`config.mk`:
```
export PLATFORM = asap7
export DESIGN_NAME = display_mux_ctrl
export DESIGN_NICKNAME = d
export VERILOG_FILES = /design/src/rtl/display_mux_ctrl.sv
export SDC_FILE = /design/constraint.sdc
export NUM_CORES = 1
export LEC_CHECK = 0
export BUFFER_PORTS_ARGS = -buffer_cell BUFx2_ASAP7_75t_R
export CORE_ASPECT_RATIO = 1.75
export CORE_MARGIN = 2
export CORE_UTILIZATION = 55
export CORNER = TC
export DETAILED_ROUTE_END_ITERATION = 6
export PLACE_DENSITY = 0.8
export SETUP_SLACK_MARGIN = 50.0
export SLEW_MARGIN = 10
export SYNTH_ARGS = -nofsm -noshare
export SYNTH_HDL_FRONTEND = slang
export SYNTH_SLANG_ARGS = --single-unit
export TNS_END_PERCENT = 50
```
`constraint.sdc`:
```
# times in ps, capacitances in fF
create_clock -name clk -period 400 [get_ports clk]
set_clock_uncertainty 20 [all_clocks]
set_input_delay 20 -clock clk [delete_from_list [all_inputs] [get_ports clk]]
set_output_delay 20 -clock clk [all_outputs]
set_load 2 [all_outputs]
```
`src/rtl/display_mux_ctrl.sv`:
```
// Time-multiplexed digit scheduler for a shared 7-segment decoder, with double-buffered
// digit values committed at frame boundaries. Optional blinking via DISPLAY_MUX_BLINK_EN.
module display_mux_ctrl #(
  parameter int N_DIGITS   = 4,
  parameter int PRESCALE   = 50000,
  parameter int BLANK      = 500,
  parameter int BLINK_LOG2 = 5
) (
  input  logic                  clk,
  input  logic                  reset,
  input  logic                  load,
  input  logic [5*N_DIGITS-1:0] diff_in,
`ifdef DISPLAY_MUX_BLINK_EN
  input  logic [N_DIGITS-1:0]   blink_mask,
`endif
  output logic [3:0]            diff,
  output logic                  sinal,
  output logic [N_DIGITS-1:0]   digit_sel,
  output logic                  frame_done,
  output logic                  load_ack
);

  localparam int CNT_W = $clog2(PRESCALE);
  localparam int IDX_W = $clog2(N_DIGITS);
  localparam logic [CNT_W-1:0] CNT_LAST = CNT_W'(PRESCALE - 1);
  localparam logic [IDX_W-1:0] IDX_LAST = IDX_W'(N_DIGITS - 1);

  if (N_DIGITS < 2 || PRESCALE < 2 || BLANK < 0 || BLANK >= PRESCALE || BLINK_LOG2 < 0) begin : g_param_check
    $error("display_mux_ctrl: illegal parameter combination");
  end

  logic [CNT_W-1:0]      cnt;
  logic [IDX_W-1:0]      idx;
  logic [5*N_DIGITS-1:0] active;
  logic [5*N_DIGITS-1:0] shadow;
  logic                  pending;
  logic                  frame_start;
  logic                  commit;
  logic                  frame_end;
  logic                  visible;
  logic [N_DIGITS-1:0]   onehot;
  logic [N_DIGITS-1:0]   sel_next;
  logic [4:0]            cur;

  assign frame_end = (cnt == CNT_LAST) && (idx == IDX_LAST);
  assign onehot    = {{(N_DIGITS-1){1'b0}}, 1'b1} << idx;
  assign cur       = active[5*idx +: 5];

  if (BLANK == 0) begin : g_no_blank
    assign visible = 1'b1;
  end else begin : g_blank
    assign visible = (cnt >= CNT_W'(BLANK));
  end

`ifdef DISPLAY_MUX_BLINK_EN
  logic [BLINK_LOG2:0] fcnt;

  always_ff @(posedge clk) begin
    if (reset) begin
      fcnt <= '0;
    end else if (frame_end) begin
      fcnt <= fcnt + 1'b1;
    end
  end

  assign sel_next = visible ? (onehot & ~({N_DIGITS{fcnt[BLINK_LOG2]}} & blink_mask)) : '0;
`else
  assign sel_next = visible ? onehot : '0;
`endif

  // frame_start/commit delay the frame-end pulses by one state cycle so that
  // frame_done/load_ack line up with the first output cycle of the new frame.
  always_ff @(posedge clk) begin
    if (reset) begin
      cnt         <= '0;
      idx         <= '0;
      active      <= '0;
      shadow      <= '0;
      pending     <= 1'b0;
      frame_start <= 1'b0;
      commit      <= 1'b0;
      digit_sel   <= '0;
      diff        <= '0;
      sinal       <= 1'b0;
      frame_done  <= 1'b0;
      load_ack    <= 1'b0;
    end else begin
      if (cnt == CNT_LAST) begin
        cnt <= '0;
        idx <= (idx == IDX_LAST) ? '0 : idx + 1'b1;
      end else begin
        cnt <= cnt + 1'b1;
      end

      if (frame_end) begin
        if (load) begin
          active <= diff_in;
        end else if (pending) begin
          active <= shadow;
        end
        pending     <= 1'b0;
        frame_start <= 1'b1;
        commit      <= load | pending;
      end else begin
        if (load) begin
          shadow  <= diff_in;
          pending <= 1'b1;
        end
        frame_start <= 1'b0;
        commit      <= 1'b0;
      end

      digit_sel     <= sel_next;
      {sinal, diff} <= cur;
      frame_done    <= frame_start;
      load_ack      <= commit;
    end
  end

endmodule

```
; Yosys cells after proc, flatten, opt, wreduce, memory -nomap -nowiden
; Cells that the tools add are included.
[word_totals]
word_cells = 35
inputBits = 23
output_inout_bits = 11
ff_bits = 72
[classes]
bitwise_logic = 3
addsub = 2
n_mux = 4
n_lt_le_gt_ge = 1
multipliers = 1
shift = 2
n_eq_ne = 2
reduce_logical = 8
[op_table]
columns = op, count
row1 = 20-bit two-way mux, 2
row2 = 20-bit by 6-bit indexed part select with 5-bit output, 1
row3 = "16-bit by 1-bit adder with 16-bit output, second input constant", 1
row4 = "16-bit == test, second input constant", 1
row5 = "16-bit by 9-bit >= comparator with 1-bit output, second input constant", 1
row6 = 2-bit OR reduction, 4
row7 = "3-bit by 2-bit multiplier with 5-bit output, first input constant", 1
row8 = 2-bit AND reduction, 2
row9 = "1-bit by 2-bit left shift with 4-bit output, first input constant", 1
row10 = "2-bit by 1-bit adder with 2-bit output, second input constant", 1
row11 = "2-bit == test, second input constant", 1
row12 = 2-bit two-way mux, 1
row13 = 1-bit NOT, 2
row14 = 2-bit nonzero test, 1
row15 = 1-bit logical AND, 1
row16 = 1-bit two-way mux, 1
row17 = 1-bit OR, 1

; Logic depth before layout (Yosys ltp)
; Gate-level depths: netlist of run 1.
[logic_depth]
depth_word = 4
depth_mapped = 6
depth_no_buf = 4

; Worst setup path before layout of run 1
; Ideal clock, no wire load.
[synth_timing]
kind = reg-to-reg
start = register cnt[0]
end = register active[12]
path_slack_ps = 104.1
required_time_ps = 358.7
arrival_ps = 254.6
setup_time_ps = 21.3
stages_incl_launch_ff = 7
n_path_buf = 2
synth_period_minus_slack_ps = 295.9
cell_sequence = DFFHQNx1 -> OR3x1 -> OR4x1 -> BUFx6f -> BUFx3 -> OR5x1 -> OAI21x1
[synth_between]
elab_chain_len = 3
[synth_lines]
columns = item, line
row1 = start: declaration, 32  ; logic [CNT_W-1:0] cnt;
row2 = start signal: assignment, 92  ; cnt <= cnt + 1'b1;
row3 = 16-bit == test, 45  ; assign frame_end = (cnt == CNT_LAST) && (idx == IDX_LAST);
row4 = 1-bit logical AND, 45
row5 = 2-bit AND reduction (no source line), --
row6 = end signal: assignment, 97  ; active <= diff_in;
row7 = end signal: assignment, 99  ; active <= shadow;
row8 = end: declaration, 34  ; logic [5*N_DIGITS-1:0] active;
; Every way passes these cells.
; A chain may end at the register's enable or synchronous reset.

; Final worst setup path of run 1
[layout_timing]
start = register cnt[0]
end = register cnt[8]
[layout_between]
elab_chain_len = 2
word_cells_on_any_way = 3
cone_classes = add/sub: 1 / eq/ne: 1 / reduce/logical: 1
[layout_lines]
columns = item
row1 = "parallel branches: the longest is 2 deep, another holds 16-bit by 1-bit adder with 16-bit output"
; Several ways; the timed one is not identified.

==> results of run 1 <==
sequential cells by signal (all words and copies together) (netlist names), 2 cells and up:
signal     cells
cnt           16
digit_sel      4
idx            2
shadow        20
active        20
diff           4
routing by layer:
metal | part of all wire [%] | GRT usage (%) | routed length (um)
M3 | 53 | 11.6 | 443
M5 | 4.1 | 2.09 | 34
M2 | 37 | 9.61 | 305
M4 | 6.1 | 1.96 | 51
M7 | 0 | 0 | 0
M6 | 0 | 0 | 0
worst max-delay path: cells and delay by family, from the launching register on:
family                 cells  cell delay [ps]
and+or+nand+nor            2              113
DFF                        1               69
AOI/OAI and AO/OA          2               92
buffers and inverters      1               40
report_power, final:
part / switching, mW / total [mW] / internal, mW
clock network: 0.0813 / 0.153 / 0.0719
registers: 0.00326 / 0.220 / 0.217
logic: 0.0190 / 0.0406 / 0.0216
layout make-up:
class                   instances  area (um^2)
clock inverters                 4        0.408
repair buffers                 67         5.04
flip-flops and latches         72         21.0
inverters                      46         2.01
well taps                      94         2.74
clock buffers                  12         1.44
multi-input cells             239         27.0
fillers                       489         33.5
worst max path at each step:
| stage | from | to | slack (ps) | cells after the start |
|---|---|---|---|---|
| 6_report | cnt[0] | cnt[8] | 57 | 5 |
| 5_1_grt | cnt[0] | cnt[8] | 51 | 5 |
| 4_1_cts | cnt[0] | cnt[8] | 58 | 5 |
| 3_5_place_dp | cnt[0] | cnt[8] | 54 | 5 |
| 3_3_place_gp | cnt[0] | cnt[8] | 61 | 5 |
| 2_1_floorplan | cnt[0] | active[12] | 104 | 6 |
cell usage in the layout (no fill, tap or decap), types with 2 or more instances in the layout:
master / Yosys / layout
BUFx10: 0 / 2
BUFx2: 24 / 56
XOR2x2: 5 / 5
OA31x2: 2 / 2
OA211x2: 12 / 12
INVx6: 0 / 2
OR5x1: 21 / 21
OR4x1: 7 / 6
OAI21x1: 27 / 27
AND3x1: 15 / 15
BUFx4: 0 / 9
OA221x2: 20 / 20
BUFx3: 4 / 11
OR2x2: 42 / 42
OR3x1: 7 / 7
INVx1: 46 / 46
DFFHQNx1: 72 / 72
NAND2x1: 37 / 37
NOR2x1: 3 / 3
NOR3x1: 3 / 3
AND2x2: 8 / 8
AO21x1: 2 / 2
OA21x2: 26 / 26
stage by stage:
step / area [um^2] / worst slack [ps]
2_1_floorplan: 52.8 / 104
3_3_place_gp: 56.0 / 60.5
3_5_place_dp: 56.0 / 54.3
4_1_cts: 59.4 / 58.4
5_1_grt: 59.7 / 50.7
6_report: 59.7 / 56.7
cell families after synthesis:
group           Yosys count  share of synthesized area [%]
buf+inv                  79                           9.16
xor+xnor                  5                           1.52
compound gates           90                           24.0
flops                    72                           39.7
simple gates            144                           25.6
timing repair:
item                                    CTS  global route
hold buffers                             21             2
endpoints found under the setup margin    1             1
setup buffers                             0             1
gates resized for setup                   1             0
endpoints found under the hold margin    45             2
==> run metrics, run 1 <==
post-route antenna net violation count=0; placed cells=494; HP Start=diff_in[2]; Fmax=2910 MHz; critical path data arrival time=382 ps; worst-margin pin slew=133 ps; Synth top area share=39.7%; top-count cell post-synth=DFFHQNx1; # IOs=34; Die Ht=17.0 um; Worst path slowest cell=DFFHQNx1; CTS max path bufs=2; synthesized area=52.8 um^2; status=completed; Non-Filler Instances=534; WS Path Type=register to register; Mean Syn Cell Area=0.135 um^2; Setup crit start kind=register; fin crit share=85.8%; largest net degree at the start of global routing=46; Worst Path Required=439 ps; DRC viols=0; async set-or-reset flop fraction in the synthesized netlist=0%; ranking of synthesized cells by area=DFFHQNx1 (40%), OA221x2 (8.8%), OR2x2 (7.0%), NAND2x1 (6.1%), OAI21x1 (6.0%); CTS sink cnt=72; Placer Congestion=0.527; Syn Inst Count=390; post-synth net total=413; Clock transition at path regs=25 ps; cell taking the most area after synthesis=DFFHQNx1; Final Max Tran Viols=0; drt pass-1 iters=4; clk root buf=BUFx4; worst hold-check path type=input port to register; Max IR drop VDD=0.00213 V; ratio of cells with drive above 1 in the final layout=45.2%; Synth Register Bits=72; crit-path cells=OR3x1, OR4x2, BUFx3, OA21x2, OA211x2; Worst slew margin=58.6%; Routed WL=834 um; vias post-DR=3332; Chip Width=11.4 um; Ant. Diodes=0; RSZ-0062 raised after global routing=no; leakage power=53.4 nW; synth unique cells=23; post-DP HPWL=617 um; Pwr Density=6940 mW/mm^2; vias in the first global route=3143; Synth top cells by count=DFFHQNx1 (72), INVx1 (46), OR2x2 (42); r2r setup slk=57 ps; reg2reg end=cnt[8]; Worst path max stage delay=69 ps; min Tclk post-route=343 ps; first-pass GRT wire length=1370 um; Yosys warnings=1; cells on worst reg2reg path=5; area of the core=93.2 um^2; Final Hold Fails=0; Reg-to-Reg Start=cnt[0]; Syn-to-layout area delta=12.9%; CTS tree=done; IO buf count=33; hold path depth=4; Seq/Total Area, Yosys=39.7%; CTS buffer count=9; top_reg_cell synth=DFFHQNx1; DR vias/cell=6.24; final core utilization=64.0%; DRT iter0 DRCs=88; H-tree depth=3; Hold Path Sink=shadow[2]; gr ovfl total=0; crit end category=register; worst-path fanout max=18; fin nets=458; die area=194 um^2; Setup-failing EPs final=0; Tot Pwr=414 uW; initial core utilization=56.7%; Min Hold Slack=2.90 ps; worst skew pair latency=63 ps; max_cap viols=0; TNS Setup=0 ps; num rows=47; total track usage=5.23%; detail-routed net length per standard cell=1.56 um
Power figures use the tool's default switching activity.
==> inputs of run 2 (changes only) <==
Settings changed: CTS_BUF_LIST set to BUFx16f_ASAP7_75t_R, RECOVER_POWER set to 25.
==> run 2 against run 1 <==
Net effect:
- clock-buffer cell count is 3 lower
- sequential share of layout area is 0.095 points higher
- first-iteration DRC count is 22% higher
- largest cell class unchanged
==> run metrics, run 2 (same netlist as run 1, synthesis figures left out) <==
largest net degree at the start of global routing=46 (unchanged); DRC viols=0 (unchanged); vias post-DR=3224 (was 3332); H-tree depth=3 (unchanged); IO buf count=33 (unchanged); Final Hold Fails=0 (unchanged); Pwr Density=8750 mW/mm^2 (was 6940 mW/mm^2); cells on worst reg2reg path=5 (unchanged); total track usage=5.22% (was 5.23%); num rows=47 (unchanged); TNS Setup=0 ps (unchanged); post_cts resized=0 (was 1); first-pass GRT wire length=1360 um (was 1370 um); CTS buffer count=9 (unchanged); gr ovfl total=0 (unchanged); # IOs=34 (unchanged); WS Path Type=register to register (unchanged); CTS tree=done (unchanged); area of placed instances=56.0 um^2 (unchanged); die area=194 um^2 (unchanged); worst hold-check path type=input port to register (unchanged); crit end category=register (unchanged); Syn-to-layout area delta=12.6% (was 12.9%); Final Max Tran Viols=0 (unchanged); max_cap viols=0 (unchanged); vias in the first global route=3097 (was 3143); hold path depth=3 (was 4); DRT iter0 DRCs=107 (was 88); fin nets=434 (was 458); Post-CTS Hold Buffers=0 (was 21); final core utilization=63.8% (was 64.0%); post-DP HPWL=617 um (unchanged); Setup-failing EPs final=0 (unchanged); leakage power=54.7 nW (was 53.4 nW); fin crit share=85.8% (about the same); most frequent cells in the layout=DFFHQNx1 (72), INVx1 (46), OR2x2 (42) (was DFFHQNx1 (72), BUFx2 (56), INVx1 (46)); CTS max path bufs=2 (unchanged); Routed WL=827 um (was 834 um); CTS sink cnt=72 (unchanged); post-route antenna net violation count=0 (unchanged); initial core utilization=56.7% (unchanged); Setup crit start kind=register (unchanged); Worst Path Required=420 ps (was 439 ps); worst skew pair latency=47 ps (was 63 ps); crit-path cells=OR3x1, OR4x2, BUFx3, OA21x2, OA211x2 (unchanged); Worst path depth=5 (unchanged); Filler cells=475 (was 489); clk root buf=BUFx16f (was BUFx4); ratio of cells with drive above 1 in the final layout=42.1% (was 45.2%); status=completed (unchanged); Worst path slowest cell=DFFHQNx1 (unchanged); Chip Width=11.4 um (unchanged); min Tclk post-route=343 ps (about the same); Fmax=2910 MHz (about the same); Worst Path Buf+Inv=1 (unchanged); design area=59.5 um^2 (was 59.7 um^2); RSZ-0062 raised after global routing=no (unchanged); worst-path fanout max=18 (unchanged); worst-margin pin slew=159 ps (was 133 ps); Clock transition at path regs=11 ps (was 25 ps); drt pass-1 iters=4 (unchanged); Worst path max stage delay=66 ps (was 69 ps); cell family with most CP delay=simple AND/OR/NAND/NOR gates (unchanged); Placer Congestion=0.527 (unchanged); critical path data arrival time=363 ps (was 382 ps); Max IR drop VDD=0.00354 V (was 0.00213 V); setup repair bufs after CTS=0 (unchanged); area of the core=93.2 um^2 (unchanged); Ant. Diodes=0 (unchanged); detail-routed net length per standard cell=1.62 um (was 1.56 um); Worst slew margin=50.2% (was 58.6%); Die Ht=17.0 um (unchanged); DR vias/cell=6.32 (was 6.24); commonest non-fill, non-tap cell in the layout=DFFHQNx1 (unchanged); Top Registers=active x20, shadow x20, cnt x16 (unchanged)
[run 2: metal layers]
layer | routed length, um | global-route usage (%)
M7 | 0 | 0
M5 | 43 | 2.53
M3 | 431 | 11.3
M4 | 43 | 1.63
M6 | 0 | 0
M2 | 309 | 9.79
[run 2: worst reg2reg max path: cells and delay by family (launching register included)]
| kind | cells | stage delay (ps) |
|---|---|---|
| AOI/OAI and AO/OA | 2 | 94 |
| DFF | 1 | 66 |
| buffers and inverters | 1 | 42 |
| and+or+nand+nor | 2 | 114 |
[run 2: layout make-up]
class                      count  area [um^2]  share of cell area [%]
clock buffer                   9         2.89                    4.85
clock inverter                 7        0.583                   0.980
inverter                      46         2.01                    3.38
multi-input combinational    239         27.0                    45.4
sequential                    72         21.0                    35.3
tap                           94         2.74                    4.61
timing repair buffer          43         3.27                    5.49
[run 2: metrics by stage]
stage / total power [mW] / hold WS [ps] / setup WS, ps / cells
6_report: 0.521 / 4.46 / 56.7 / 510
5_1_grt: 0.531 / 4.10 / 51.2 / 510
4_1_cts: 0.523 / 3.35 / 50.2 / 510
3_5_place_dp: 0.265 / 29.4 / 54.3 / 494
3_3_place_gp: 0.265 / 29.3 / 60.5 / 494
2_1_floorplan: 0.259 / 28.7 / 104 / 390
[run 2: report_power, final]
part,internal (mW),switching (mW)
clock network,0.162,0.0982
logic,0.0185,0.0179
registers,0.221,0.00328
[run 2: path summary, 6_finish.rpt]
path / start / endpoint / slack, ps
max: cnt[0] / cnt[8] / 57
min: diff_in[5] / shadow[5] / 4
max reg2reg: cnt[0] / cnt[8] / 57
min reg2reg: commit / load_ack / 29
==> inputs of run 3 (changes only) <==
Settings changed: GPL_TIMING_DRIVEN set to 0.
Clock period 400 ps to 320 ps, I/O delays scaled along.
==> run 3 against run 2 <==
Net effect:
- clock-buffer cell count did not move
- combinational power rose by 43%
- largest power group unchanged
- register-to-register slack got worse by 28 ps
- sequential cell count did not move
- hold slack got worse by 2.7 ps
- clock power rose by 19%
- critical path depth rose by 1
- global-route usage rose by 0.93 points
- non-clock buffer count rose by 43
- die area did not move
- worst setup slack got worse by 28 ps
==> run metrics, run 3 (same netlist as run 1, synthesis figures left out) <==
status=completed (unchanged); Fmax=3430 MHz (was 2910 MHz); DRC viols=0 (unchanged); largest net degree at the start of global routing=12 (was 46); crit end category=register (unchanged); Die Ht=17.0 um (unchanged); area of placed instances=58.2 um^2 (was 56.0 um^2); die area=194 um^2 (unchanged); first-pass GRT wire length=1570 um (was 1360 um); Worst slew margin=79.4% (was 50.2%); leakage power=61.6 nW (was 54.7 nW); Routed WL=950 um (was 827 um); WS Path Type=register to register (unchanged); num rows=47 (unchanged); CTS tree=done (unchanged); fin crit share=91.2% (was 85.8%); RSZ-0062 raised after global routing=yes (was no); placed cells=516 (was 494); Setup-failing EPs final=0 (unchanged); Top Registers=active x20, shadow x20, cnt x16 (unchanged); critical path data arrival time=305 ps (was 363 ps); post-DP HPWL=726 um (was 617 um); max_cap viols=0 (unchanged); area of the core=93.2 um^2 (unchanged); DR vias/cell=6.38 (was 6.32); final core utilization=68.0% (was 63.8%); Worst path slowest cell=DFFHQNx1 (unchanged); IO buf count=32 (was 33); Final Hold Fails=0 (unchanged); worst-margin pin slew=65.8 ps (was 159 ps); Worst path max stage delay=62 ps (was 66 ps); cell family with most CP delay=simple AND/OR/NAND/NOR gates (unchanged); # IOs=34 (unchanged); post-route antenna net violation count=0 (unchanged); worst skew pair latency=47 ps (about the same); Max IR drop VDD=0.00607 V (was 0.00354 V); Syn-to-layout area delta=19.9% (was 12.6%); ratio of cells with drive above 1 in the final layout=47.6% (was 42.1%); vias post-DR=3521 (was 3224); crit-path cells=OR3x1, OR4x1, BUFx2, NOR3x2, BUFx3, OA221x2 (was OR3x1, OR4x2, BUFx3, OA21x2, OA211x2); min Tclk post-route=292 ps (was 343 ps); Non-Filler Instances=552 (was 510); DRT iter0 DRCs=70 (was 107); Setup crit start kind=register (unchanged); H-tree depth=3 (unchanged); commonest non-fill, non-tap cell in the layout=DFFHQNx1 (unchanged); CTS buffer count=9 (unchanged); Pwr Density=10100 mW/mm^2 (was 8750 mW/mm^2); Worst Path Required=334 ps (was 420 ps); Clock transition at path regs=10 ps (was 11 ps); clk root buf=BUFx16f (unchanged); TNS Setup=0 ps (unchanged); Ant. Diodes=0 (unchanged); gr ovfl total=0 (unchanged); initial core utilization=56.7% (unchanged); vias in the first global route=3515 (was 3097); worst hold-check path type=input port to register (unchanged); Final Max Tran Viols=0 (unchanged); Worst Path Buf+Inv=2 (was 1); most frequent cells in the layout=DFFHQNx1 (71), BUFx2 (62), INVx1 (47) (was DFFHQNx1 (72), INVx1 (46), OR2x2 (42)); CTS sink cnt=72 (unchanged); fin nets=477 (was 434); CTS max path bufs=2 (unchanged); drt pass-1 iters=4 (unchanged); total track usage=6.15% (was 5.22%); Placer Congestion=0.550 (was 0.527); detail-routed net length per standard cell=1.72 um (was 1.62 um); worst-path fanout max=5 (was 18); design area=63.3 um^2 (was 59.5 um^2); Chip Width=11.4 um (unchanged)
-- run 3: cell count changes in the layout (fill, tap and decap cells not counted), sizes merged --
cell,delta
BUF,+43
INV,-1
-- run 3: power breakdown --
group          total, mW  internal (mW)  switching, mW
registers          0.280          0.276        0.00369
clock network      0.309          0.197          0.112
logic             0.0520         0.0274         0.0246
total              0.641          0.501          0.140
-- run 3: what timing repair did --
item	4_1_cts	5_1_grt
hold buffers	4	1
resized for setup	6	5
hold endpoints to repair	8	1
cloned	3	0
pin swaps	4	3
setup buffers	10	3
setup endpoints to repair	55	55
-- run 3: routing by layer --
layer  wire (um)  up-vias  global-route usage [%]
M6             0        0                       0
M4            44       36                    1.73
M5            36        0                    2.37
M7             0        -                       0
M2           312     1899                    9.99
M1             -     1469                       -
M3           557      117                    15.3
-- run 3: cell type report --
| type | count | area (um^2) |
|---|---|---|
| Buffer | 33 | 3.11 |
| Clock buffer | 9 | 2.89 |
| Clock inverter | 6 | 0.365 |
| Fill cell | 484 | 29.9 |
| Inverter | 46 | 2.01 |
| Multi-Input combinational cell | 239 | 27.1 |
| Sequential cell | 72 | 21.0 |
| Tap cell | 94 | 2.74 |
| Timing Repair Buffer | 53 | 4.07 |
-- run 3: final timing paths --
check | to | startpoint | slack, ps | depth (start not counted)
setup / recovery | shadow[7] | cnt[2] | 28 | 6
setup reg to reg | shadow[7] | cnt[2] | 28 | 6
hold reg to reg | frame_done | frame_start | 30 | 1
hold / removal | shadow[3] | diff_in[3] | 2 | 3
-- run 3: through the flow --
| stage | power [mW] | hold WS (ps) | setup WS (ps) |
|---|---|---|---|
| 2_1_floorplan | 0.324 | 28.7 | 24.7 |
| 3_3_place_gp | 0.334 | 29.7 | 11.9 |
| 3_5_place_dp | 0.335 | 30.2 | 11.5 |
| 4_1_cts | 0.643 | 0.318 | 31.1 |
| 5_1_grt | 0.654 | 0.459 | 22.4 |
| 6_report | 0.641 | 1.74 | 28.3 |
-- run 3: worst min-delay path, stage by stage --
cell and delay, ps:
BUFx2 14, OR2x2 18, OA221x2 18
